`src/rtl/logic_alu_pkg.sv`:
```
// ---------------------------------------------------------------------------
// logic_alu_pkg
// Shared definitions for the logic_alu_ctrl slice:
//   - alu_op_e       : 3-bit opcode encoding (AND, OR, XOR, SHR, SHL)
//   - OP_ILLEGAL_MIN : first opcode value that is treated as illegal
//   - alu_state_e    : controller FSM states
//   - is_shift / is_illegal : opcode classification helpers
// Build option: LOGIC_ALU_CTRL_RR_EN (used by alu_rr_arb, not by this file).
// ---------------------------------------------------------------------------
package logic_alu_pkg;

    typedef enum logic [2:0] {
        OP_AND = 3'd0,
        OP_OR  = 3'd1,
        OP_XOR = 3'd2,
        OP_SHR = 3'd3,
        OP_SHL = 3'd4
    } alu_op_e;

    localparam logic [2:0] OP_ILLEGAL_MIN = 3'd5;

    typedef enum logic [1:0] {
        ST_IDLE = 2'd0,
        ST_EXEC = 2'd1,
        ST_DONE = 2'd2
    } alu_state_e;

    // Shift opcodes are the only ones that spend extra cycles in EXEC.
    function automatic logic is_shift(input logic [2:0] op);
        return (op == OP_SHR) || (op == OP_SHL);
    endfunction

    // Opcodes at or above the threshold produce a zero result with err set.
    function automatic logic is_illegal(input logic [2:0] op);
        return op >= OP_ILLEGAL_MIN;
    endfunction

endpackage

```
`src/rtl/alu_rr_arb.sv`:
```
// ---------------------------------------------------------------------------
// alu_rr_arb
// Two-input arbiter for the logic ALU controller.
// Ports:
//   clk, rst  : clock / async active-high reset (only with LOGIC_ALU_CTRL_RR_EN)
//   valid0/1  : requester has an operation pending
//   accept    : controller can take a request this cycle
//   grant     : index of the requester that wins this cycle
//   ready     : one-hot ready vector, zero unless accept and some valid
// Build option: LOGIC_ALU_CTRL_RR_EN selects round-robin arbitration with a
// last-grant register; otherwise requester 0 has fixed priority.
// ---------------------------------------------------------------------------
module alu_rr_arb (
`ifdef LOGIC_ALU_CTRL_RR_EN
    input  logic       clk,
    input  logic       rst,
`endif
    input  logic       valid0,
    input  logic       valid1,
    input  logic       accept,
    output logic       grant,
    output logic [1:0] ready
);

`ifdef LOGIC_ALU_CTRL_RR_EN
    logic last_grant;

    // On contention, hand the grant to whoever did not win last time.
    // A lone requester wins regardless of history.
    always_comb begin
        grant = 1'b0;
        if (valid0 && valid1) begin
            grant = ~last_grant;
        end else if (!valid0) begin
            grant = 1'b1;
        end
    end

    // Remember the winner of every accepted request. Reset value 1 makes
    // requester 0 the first winner on contention.
    always_ff @(posedge clk or posedge rst) begin
        if (rst) begin
            last_grant <= 1'b1;
        end else if (accept && (valid0 || valid1)) begin
            last_grant <= grant;
        end
    end
`else
    // Fixed priority: requester 0 wins whenever it is valid.
    always_comb begin
        grant = ~valid0;
    end
`endif

    // Ready goes only to the winner, and only when a request is actually taken.
    always_comb begin
        ready = 2'b00;
        if (accept && (valid0 || valid1)) begin
            ready = grant ? 2'b10 : 2'b01;
        end
    end

endmodule

```
`src/rtl/logic_alu_ctrl.sv`:
```
// ---------------------------------------------------------------------------
// logic_alu_ctrl
// Two-requester bitwise/shift ALU with an IDLE -> EXEC -> DONE controller.
// Shifts are performed one bit per cycle, so their latency grows with the
// shift amount (clamped to N).
// Parameter: N = operand/result width.
// Ports:
//   clk, rst                       : clock, async active-high reset
//   reqX_valid/op/a/b, reqX_ready  : requester X handshake and operands
//   res_valid, res_ready           : result handshake
//   res_data, res_id, res_err      : result value, issuing requester, illegal op
//   busy                           : controller is not in IDLE
// Build option: LOGIC_ALU_CTRL_RR_EN enables round-robin arbitration.
// ---------------------------------------------------------------------------
module logic_alu_ctrl
    import logic_alu_pkg::*;
#(
    parameter int N = 4
) (
    input  logic         clk,
    input  logic         rst,
    input  logic         req0_valid,
    input  logic [2:0]   req0_op,
    input  logic [N-1:0] req0_a,
    input  logic [N-1:0] req0_b,
    output logic         req0_ready,
    input  logic         req1_valid,
    input  logic [2:0]   req1_op,
    input  logic [N-1:0] req1_a,
    input  logic [N-1:0] req1_b,
    output logic         req1_ready,
    output logic         res_valid,
    input  logic         res_ready,
    output logic [N-1:0] res_data,
    output logic         res_id,
    output logic         res_err,
    output logic         busy
);

    localparam int CW = $clog2(N + 1);

    alu_state_e    state_q, state_d;
    logic [2:0]    op_q;
    logic [N-1:0]  work_q, b_q, res_q;
    logic [CW-1:0] cnt_q, shift_load;
    logic          id_q, err_q;
    logic          accept, grant, take;
    logic [1:0]    arb_ready;
    logic [2:0]    sel_op;
    logic [N-1:0]  sel_a, sel_b, exec_result;

    // Requests may only be taken in IDLE, and never while reset is held.
    always_comb begin
        accept = (state_q == ST_IDLE) && !rst;
    end

    alu_rr_arb u_arb (
`ifdef LOGIC_ALU_CTRL_RR_EN
        .clk    (clk),
        .rst    (rst),
`endif
        .valid0 (req0_valid),
        .valid1 (req1_valid),
        .accept (accept),
        .grant  (grant),
        .ready  (arb_ready)
    );

    assign req0_ready = arb_ready[0];
    assign req1_ready = arb_ready[1];
    assign take       = |arb_ready;
    assign busy       = (state_q != ST_IDLE);
    assign res_valid  = (state_q == ST_DONE);
    assign res_data   = res_q;
    assign res_id     = id_q;
    assign res_err    = err_q;

    // Route the winning requester's operation towards the capture registers,
    // and work out how many single-bit shift steps it needs. Shift amounts of
    // N or more are clamped to N, which already clears every bit.
    always_comb begin
        sel_op     = grant ? req1_op : req0_op;
        sel_a      = grant ? req1_a  : req0_a;
        sel_b      = grant ? req1_b  : req0_b;
        shift_load = '0;
        if (is_shift(sel_op)) begin
            if (int'(sel_b) >= N) begin
                shift_load = CW'(N);
            end else begin
                shift_load = CW'(sel_b);
            end
        end
    end

    // Final value written to the result register when the shift count has
    // run out. For shifts the working register already holds the answer.
    always_comb begin
        exec_result = '0;
        case (op_q)
            OP_AND:         exec_result = work_q & b_q;
            OP_OR:          exec_result = work_q | b_q;
            OP_XOR:         exec_result = work_q ^ b_q;
            OP_SHR, OP_SHL: exec_result = work_q;
            default:        exec_result = '0;
        endcase
    end

    // Controller next state: leave IDLE on an accept, leave EXEC once the
    // shift counter is exhausted, leave DONE when the consumer takes the result.
    always_comb begin
        state_d = state_q;
        case (state_q)
            ST_IDLE: if (take)          state_d = ST_EXEC;
            ST_EXEC: if (cnt_q == '0)   state_d = ST_DONE;
            ST_DONE: if (res_ready)     state_d = ST_IDLE;
            default:                    state_d = ST_IDLE;
        endcase
    end

    // State register plus datapath. The working register doubles as operand a
    // for bitwise ops and as the shifting value for shift ops. Reset wipes any
    // operation in flight so no result is ever delivered for it.
    always_ff @(posedge clk or posedge rst) begin
        if (rst) begin
            state_q <= ST_IDLE;
            op_q    <= '0;
            work_q  <= '0;
            b_q     <= '0;
            cnt_q   <= '0;
            id_q    <= 1'b0;
            res_q   <= '0;
            err_q   <= 1'b0;
        end else begin
            state_q <= state_d;
            case (state_q)
                ST_IDLE: begin
                    if (take) begin
                        op_q   <= sel_op;
                        work_q <= sel_a;
                        b_q    <= sel_b;
                        id_q   <= grant;
                        cnt_q  <= shift_load;
                    end
                end
                ST_EXEC: begin
                    if (cnt_q != '0) begin
                        work_q <= (op_q == OP_SHR) ? (work_q >> 1) : (work_q << 1);
                        cnt_q  <= cnt_q - CW'(1);
                    end else begin
                        res_q <= exec_result;
                        err_q <= is_illegal(op_q);
                    end
                end
                default: begin
                end
            endcase
        end
    end

endmodule

```
`config.mk`:
```
export PLATFORM = ihp-sg13g2
export DESIGN_NAME = logic_alu_ctrl
export DESIGN_NICKNAME = d
export VERILOG_FILES = /design/src/rtl/logic_alu_pkg.sv /design/src/rtl/alu_rr_arb.sv /design/src/rtl/logic_alu_ctrl.sv
export SDC_FILE = /design/constraint.sdc
export NUM_CORES = 1
export LEC_CHECK = 0
export BUFFER_PORTS_ARGS = -buffer_cell sg13g2_buf_2
export CAP_MARGIN = 5
export CORE_AREA = 25 25 91 94
export DETAILED_ROUTE_END_ITERATION = 16
export DIE_AREA = 0 0 116 119
export HOLD_SLACK_MARGIN = 0.12
export MAX_ROUTING_LAYER = Metal4
export PLACE_DENSITY = 0.94
export SYNTH_ARGS = -nofsm -noshare
export SYNTH_HDL_FRONTEND = slang
export SYNTH_SLANG_ARGS = --single-unit
```
`constraint.sdc`:
```
create_clock -name clk -period 1.34 [get_ports clk]
set_input_delay 0 -clock clk [delete_from_list [all_inputs] [get_ports clk]]
set_output_delay 0 -clock clk [all_outputs]
set_load 0.02 [all_outputs]
```
==> impl_metrics.toml, run 1 <==
[worst_setup_path]
path_buf_inv = 4
crit_top_cell = "dlygate4sd3_1"
cp.arrival_ps = 1360
start_kind = "primary input"
max_stage_delay_ps = 400
crit_fanout = 2
worstSetupPathType = "primary input to flop"
slowest_stage = "dlygate4sd3_1"
end_kind = "flop"
path_delay_family = "buffers and inverters"
required_ps = 1440
crit_chain = "dlygate4sd3_1 > buf_2 > a21oi_1 > dlygate4sd3_1 > o21ai_1 > dlygate4sd3_1"

[global_routing]
gr-total-overflow = 0
grt_max_degree = 9
grt_pass1_vias = 1352
grt_antenna_before_repair = 0
grt_pass1_wl_um = 9180
grt_util_all_layers = 0.0828

[floorplan]
row_count = 17
fp.coreArea_um2 = 4190
die-area_um2 = 13800
die_w_um = 116
taps = 0
io_pins = 37
initial_utilization = 0.572
fp.dieH_um = 119

[power_and_ir_drop]
p_per_area_nw_per_um2 = 940
vdd_drop_max_uv = 5880
power_w = 0.00288
leakage_nw = 92.8

[sta]
final_max_slew_viol_count = 0
hold_viol_final = 0
finalSetupViolCount = 0
fin_skew_ps = 12.2
max_slew_margin = 0.906
fin_crit_ps = 1260
tightest_slew_ps = 235
tns_ps = 0
drv_fanout = 0
fmax_ghz = 0.792
fin_crit_sh = 0.942
rsz0062_at_grt = "no"
setup_ws_ps = 77.9

[drt]
final_antenna_net_count = 0
drt_iter0_markers = 121
wl_metal2_um = 3200
wl_metal4_um = 175
highest_layer = "Metal4"
via_count = 1341
routedWlPerCell_um = 25.3
routed_wl_um = 5630
firstDrtPassIters = 4
wl_metal3_um = 2250
via_per_inst = 6.04
drc_errors = 0

[place]
port_buffers = 36
routabilityCongestion = 0.659
dp_hpwl_um = 4240
preCtsSetupSlack_ps = 287

[logic_synthesis]
synth.yosys.seq_area_share = 0.449
syn-instance-count = 157
yosys_warnings = 1
ys_types = 24
syn-num-nets = 184
synth_area_um2 = 2400
syn_avg_cell_area_um2 = 15.3
synth_seq_cells = 22

[clock_tree]
clk_latency_ps = 200
clockBufferDepth = 2
postCtsSetupBuffers = 0
clock_sinks = 22
path_clk_slew_ps = 70
cts-buffers-inserted = 5
htreeDepth = 2
cts_root_buffer = "buf_2"
cts_tree = "done"

[final_layout]
antennaDiodeCount = 0
nets = 249
area_delta_synth_final_pct = 27.7
drive_gt1_frac = 0.216
final_util = 0.731
fill_cells = 191

[job]
drv_cap = 0

[min_path]
hold_path.class = "primary input to flop"

[status]
status = "finished clean"
cell families after synthesis:
family / Yosys count / synth area share
compound gates: 40 / 0.155
flops: 22 / 0.449
buf+inv: 13 / 0.0506
simple gates: 71 / 0.262
mux: 11 / 0.0831
worst min-delay path: stages:
cell	delay, ps
buf_2	60
nand2_1	40
nand3_1	90
o21ai_1	60
o21ai_1	60
metrics by stage:
| step | hold WS (ps) | instances | area [um2] |
|---|---|---|---|
| 2_1_floorplan | 132 | 157 | 2400 |
| 3_3_place_gp | 209 | 198 | 2730 |
| 3_5_place_dp | 207 | 198 | 2730 |
| 4_1_cts | 123 | 222 | 3060 |
| 5_1_grt | 131 | 222 | 3070 |
| 6_report | 137 | 222 | 3070 |
per-layer routing:
| metal | vias to the layer above | GRT usage |
|---|---|---|
| Metal1 | 688 | - |
| Metal2 | 615 | 0.166 |
| Metal3 | 38 | 0.0821 |
| Metal4 | 0 | 0 |
| Metal5 | - | - |
worst paths after layout:
check | start | to | slack [ps] | cells after the start
max | req0_b[1] | b_q[1]$_DFFE_PP0P_ | 80 | 6
min | req0_a[1] | work_q[1]$_DFFE_PP0P_ | 140 | 5
max reg2reg | state_q[0]$_DFFE_PP0P_ | b_q[1]$_DFFE_PP0P_ | 100 | 6
min reg2reg | cnt_q[2]$_DFFE_PP0P_ | cnt_q[2]$_DFFE_PP0P_ | 310 | 2
max in group asynchronous | rst | op_q[2]$_DFFE_PP0P_ | 640 | 4
min in group asynchronous | rst | work_q[2]$_DFFE_PP0P_ | 630 | 4
cell usage in the layout (no fill, tap or decap):
master	netlist	routed
buf_2	3	42
nand3_1	4	4
buf_1	2	11
nand3b_1	4	4
nor2b_2	2	2
dfrbpq_1	22	22
nand2_1	14	14
and2_1	3	3
a221oi_1	1	1
dlygate4sd3_1	0	17
nor2_2	1	1
nor2b_1	9	9
nor2_1	14	14
nor4_1	2	2
inv_1	6	8
or2_1	1	1
nand2b_1	7	6
mux2_1	11	11
o21ai_1	21	21
nand2b_2	0	1
nor3_1	8	8
a22oi_1	2	2
a21oi_1	16	16
nand2_2	1	1
nor3_2	1	1
flip-flops by register name, summed over array words and instances, names as in the netlist:
name	flops
op_q	3
cnt_q	3
b_q	4
res_err	1
work_q	4
res_data	4
state_q	2
res_id	1
cell usage after synthesis:
library cell	instances	area share
nand2_1	14	0.042
nor4_1	2	0.0091
nand3b_1	4	0.021
inv_1	6	0.014
mux2_1	11	0.083
nand2_2	1	0.0045
nand3_1	4	0.015
dfrbpq_1	22	0.45
a21oi_1	16	0.060
buf_8	2	0.020
a221oi_1	1	0.0060
and2_1	3	0.011
nor2_2	1	0.0045
nor2b_1	9	0.034
nor2b_2	2	0.011
buf_1	2	0.0060
a22oi_1	2	0.0090
or2_1	1	0.0038
o21ai_1	21	0.079
nand2b_1	7	0.026
nor3_1	8	0.030
buf_2	3	0.011
nor2_1	14	0.042
nor3_2	1	0.0068
cell type report:
type,count,area (um2),share of cell area
clock inverter,2,10.9,0.00355
multi-input combinational,122,1210,0.393
clock buffer,5,45.4,0.0148
timing repair buffer,65,693,0.226
inverter,6,32.7,0.0107
sequential,22,1080,0.351
timing repair:
| item | in CTS | in global routing |
|---|---|---|
| gates resized for setup | 0 | 2 |
| hold endpoints to repair | 8 | 0 |
| hold buffers | 17 | 0 |
| endpoints found under the setup margin | 0 | 1 |
where the power goes:
| group | switching, W | internal [W] |
|---|---|---|
| Combinational | 0.000594 | 0.000526 |
| Clock | 0.000138 | 0.0000791 |
| Sequential | 0.000210 | 0.00134 |
No activity file was read; power rests on OpenSTA's default activity.
==> run 2, diff against run 1 <==
- PLACE_DENSITY: 0.94 -> 0.95
- SYNTH_HIERARCHICAL: not set -> 1
==> impl_metrics.toml, run 2 <==
[power_and_ir_drop]
vdd_drop_max_uv = 10700
p_per_area_nw_per_um2 = 940
leakage_nw = 92.8

[floorplan]
row_count = 17
die_w_um = 116
initial_utilization = 0.584
die-area_um2 = 13800
io_pins = 37
fp.coreArea_um2 = 4190
taps = 0
fp.dieH_um = 119

[logic_synthesis]
synth_comb_area_leader = "simple AND/OR/NAND/NOR gates"
synth_ff_type = "dfrbpq_1"
synth_most_common_cell = "dfrbpq_1"
synth_area_um2 = 2450
synth_seq_cells = 22
synthTopCellsByCount = "dfrbpq_1, mux2_1, a21oi_1, nand2_1, o21ai_1"
synth.yosys.seq_area_share = 0.440
ys_types = 27
syn-instance-count = 150
synth_xor_area_frac = 0
synth.area.mux_share = 0.156
yosys_warnings = 4
synth_area_leader_cell = "dfrbpq_1"
synthTopCellsByArea = "dfrbpq_1, mux2_1, a21oi_1, o21ai_1, nand2_1"
synth_compound_area_frac = 0.144
synth_top_cell_area_share = 0.440
synth_simple_gate_area_frac = 0.202
syn_avg_cell_area_um2 = 16.3
syn-num-nets = 177

[worst_setup_path]
critPathLaunch = "state_q[1]$_DFFE_PP0P_"
crit_chain = "nor2_2 > inv_2 > nor2_1 > and3_2 > or2_1 > a22oi_1 > inv_1 > mux2_1"
worstSetupPathType = "flop to flop"
rr_worst_depth = 8
slowest_stage = "dfrbpq_1"
r2r_end = "work_q[3]$_DFFE_PP0P_"
end_kind = "flop"
worst-path-stages = 8
r2r-start = "state_q[1]$_DFFE_PP0P_"
crit_path_end = "work_q[3]$_DFFE_PP0P_"
path_delay_family = "simple AND/OR/NAND/NOR gates"
crit_fanout = 5
path_buf_inv = 2
cp.arrival_ps = 1340
required_ps = 1430
regToRegSetupSlack_ps = 90
start_kind = "flop"
max_stage_delay_ps = 220

[final_layout]
design_area_um2 = 3100
drive_gt1_frac = 0.216
fill_cells = 179
area_delta_synth_final_pct = 26.7
multi_input_area_um2 = 1230
final_common_cell = "buf_2"
final_util = 0.740
seq_area_um2 = 1080
layout_common_cells = "buf_2, dfrbpq_1, mux2_1"
antennaDiodeCount = 0
nets = 240
stdcell_count = 213

[sta]
tns_ps = 0
fin_crit_sh = 0.933
tightest_slew_ps = 215
max_slew_margin = 0.914
finalSetupViolCount = 0
rsz0062_at_grt = "no"
hold_viol_final = 0
fin_crit_ps = 1250
drv_fanout = 0
fmax_ghz = 0.799
fin_skew_ps = 7.44
timing.hold.ws_ps = 157
final_max_slew_viol_count = 0

[global_routing]
grt_antenna_before_repair = 0
grt_pass1_vias = 1199
gr-total-overflow = 0
grt_max_degree = 9
grt_pass1_wl_um = 8270
grt_util_all_layers = 0.0761

[clock_tree]
cts_tree = "done"
clk_latency_ps = 210
cts_root_buffer = "buf_2"
clock_sinks = 22
clockBufferDepth = 2
path_clk_slew_ps = 70
cts-buffers-inserted = 5
htreeDepth = 2
postCtsSetupBuffers = 0

[status]
status = "finished clean"

[place]
dp_hpwl_um = 4140
port_buffers = 36
dpl-instance-area_um2 = 2770
routabilityCongestion = 0.674
dp_cells = 189

[drt]
routedWlPerCell_um = 25.5
drc_errors = 0
firstDrtPassIters = 4
final_antenna_net_count = 0
via_count = 1323
wl_metal4_um = 287
drt_iter0_markers = 95
wl_metal2_um = 2860
routed_wl_um = 5430
via_per_inst = 6.21
wl_metal3_um = 2290

[min_path]
hold_path.class = "primary input to flop"

[job]
drv_cap = 0
run 2: layout make-up:
cell class / instances / share of cell area
Timing Repair Buffer: 63 / 0.218
Clock inverter: 2 / 0.00351
Clock buffer: 5 / 0.0146
Multi-Input combinational cell: 110 / 0.395
Sequential cell: 22 / 0.347
Inverter: 11 / 0.0216
run 2: tightest hold or removal path, cell delays in order:
cell and delay [ps]:
buf_2 50, mux2_1 90, mux2_1 90, mux2_1 90
run 2: routing by layer:
layer   part of all wire  vias to the layer above  track usage
Metal3              0.42                       69       0.0749
Metal4             0.053                        0     0.000680
Metal5                 0                        -            -
Metal1                 -                      669            -
Metal2              0.53                      585        0.153
run 2: cell families (layout without fill, tap and decap cells):
group	after synthesis	after routing
and+or+nand+nor	52	52
AOI/OAI and AO/OA	37	37
DFF	22	22
muxes	21	21
buffers and inverters	18	81
run 2: power by group:
group / internal, W / switching, W
logic: 0.000574 / 0.000571
clock network: 0.0000790 / 0.000142
registers: 0.00134 / 0.000213
run 2: per-stage QoR:
stage                     setup slack [ps]  power, W
after detailed placement               139   0.00267
after floorplan                       21.4   0.00235
after CTS                              114   0.00292
after global routing                  3.98   0.00310
after global placement                 189   0.00259
final                                 89.2   0.00292
run 2: how the worst min path moves through the flow:
stage          cells past startpoint                      to  slack, ps       start
2_1_floorplan                      1              req0_ready        100  req0_valid
3_3_place_gp                       3  state_q[1]$_DFFE_PP0P_        210   res_ready
3_5_place_dp                       3  state_q[1]$_DFFE_PP0P_        210   res_ready
4_1_cts                            4   work_q[2]$_DFFE_PP0P_        150   req1_a[2]
5_1_grt                            4   work_q[2]$_DFFE_PP0P_        140   req1_a[2]
6_report                           4   work_q[2]$_DFFE_PP0P_        160   req1_a[2]
run 2: timing repair:
item / CTS / global route
hold buffers: 17 / 0
resized for setup: 0 / 0
endpoints found under the hold margin: 10 / 0
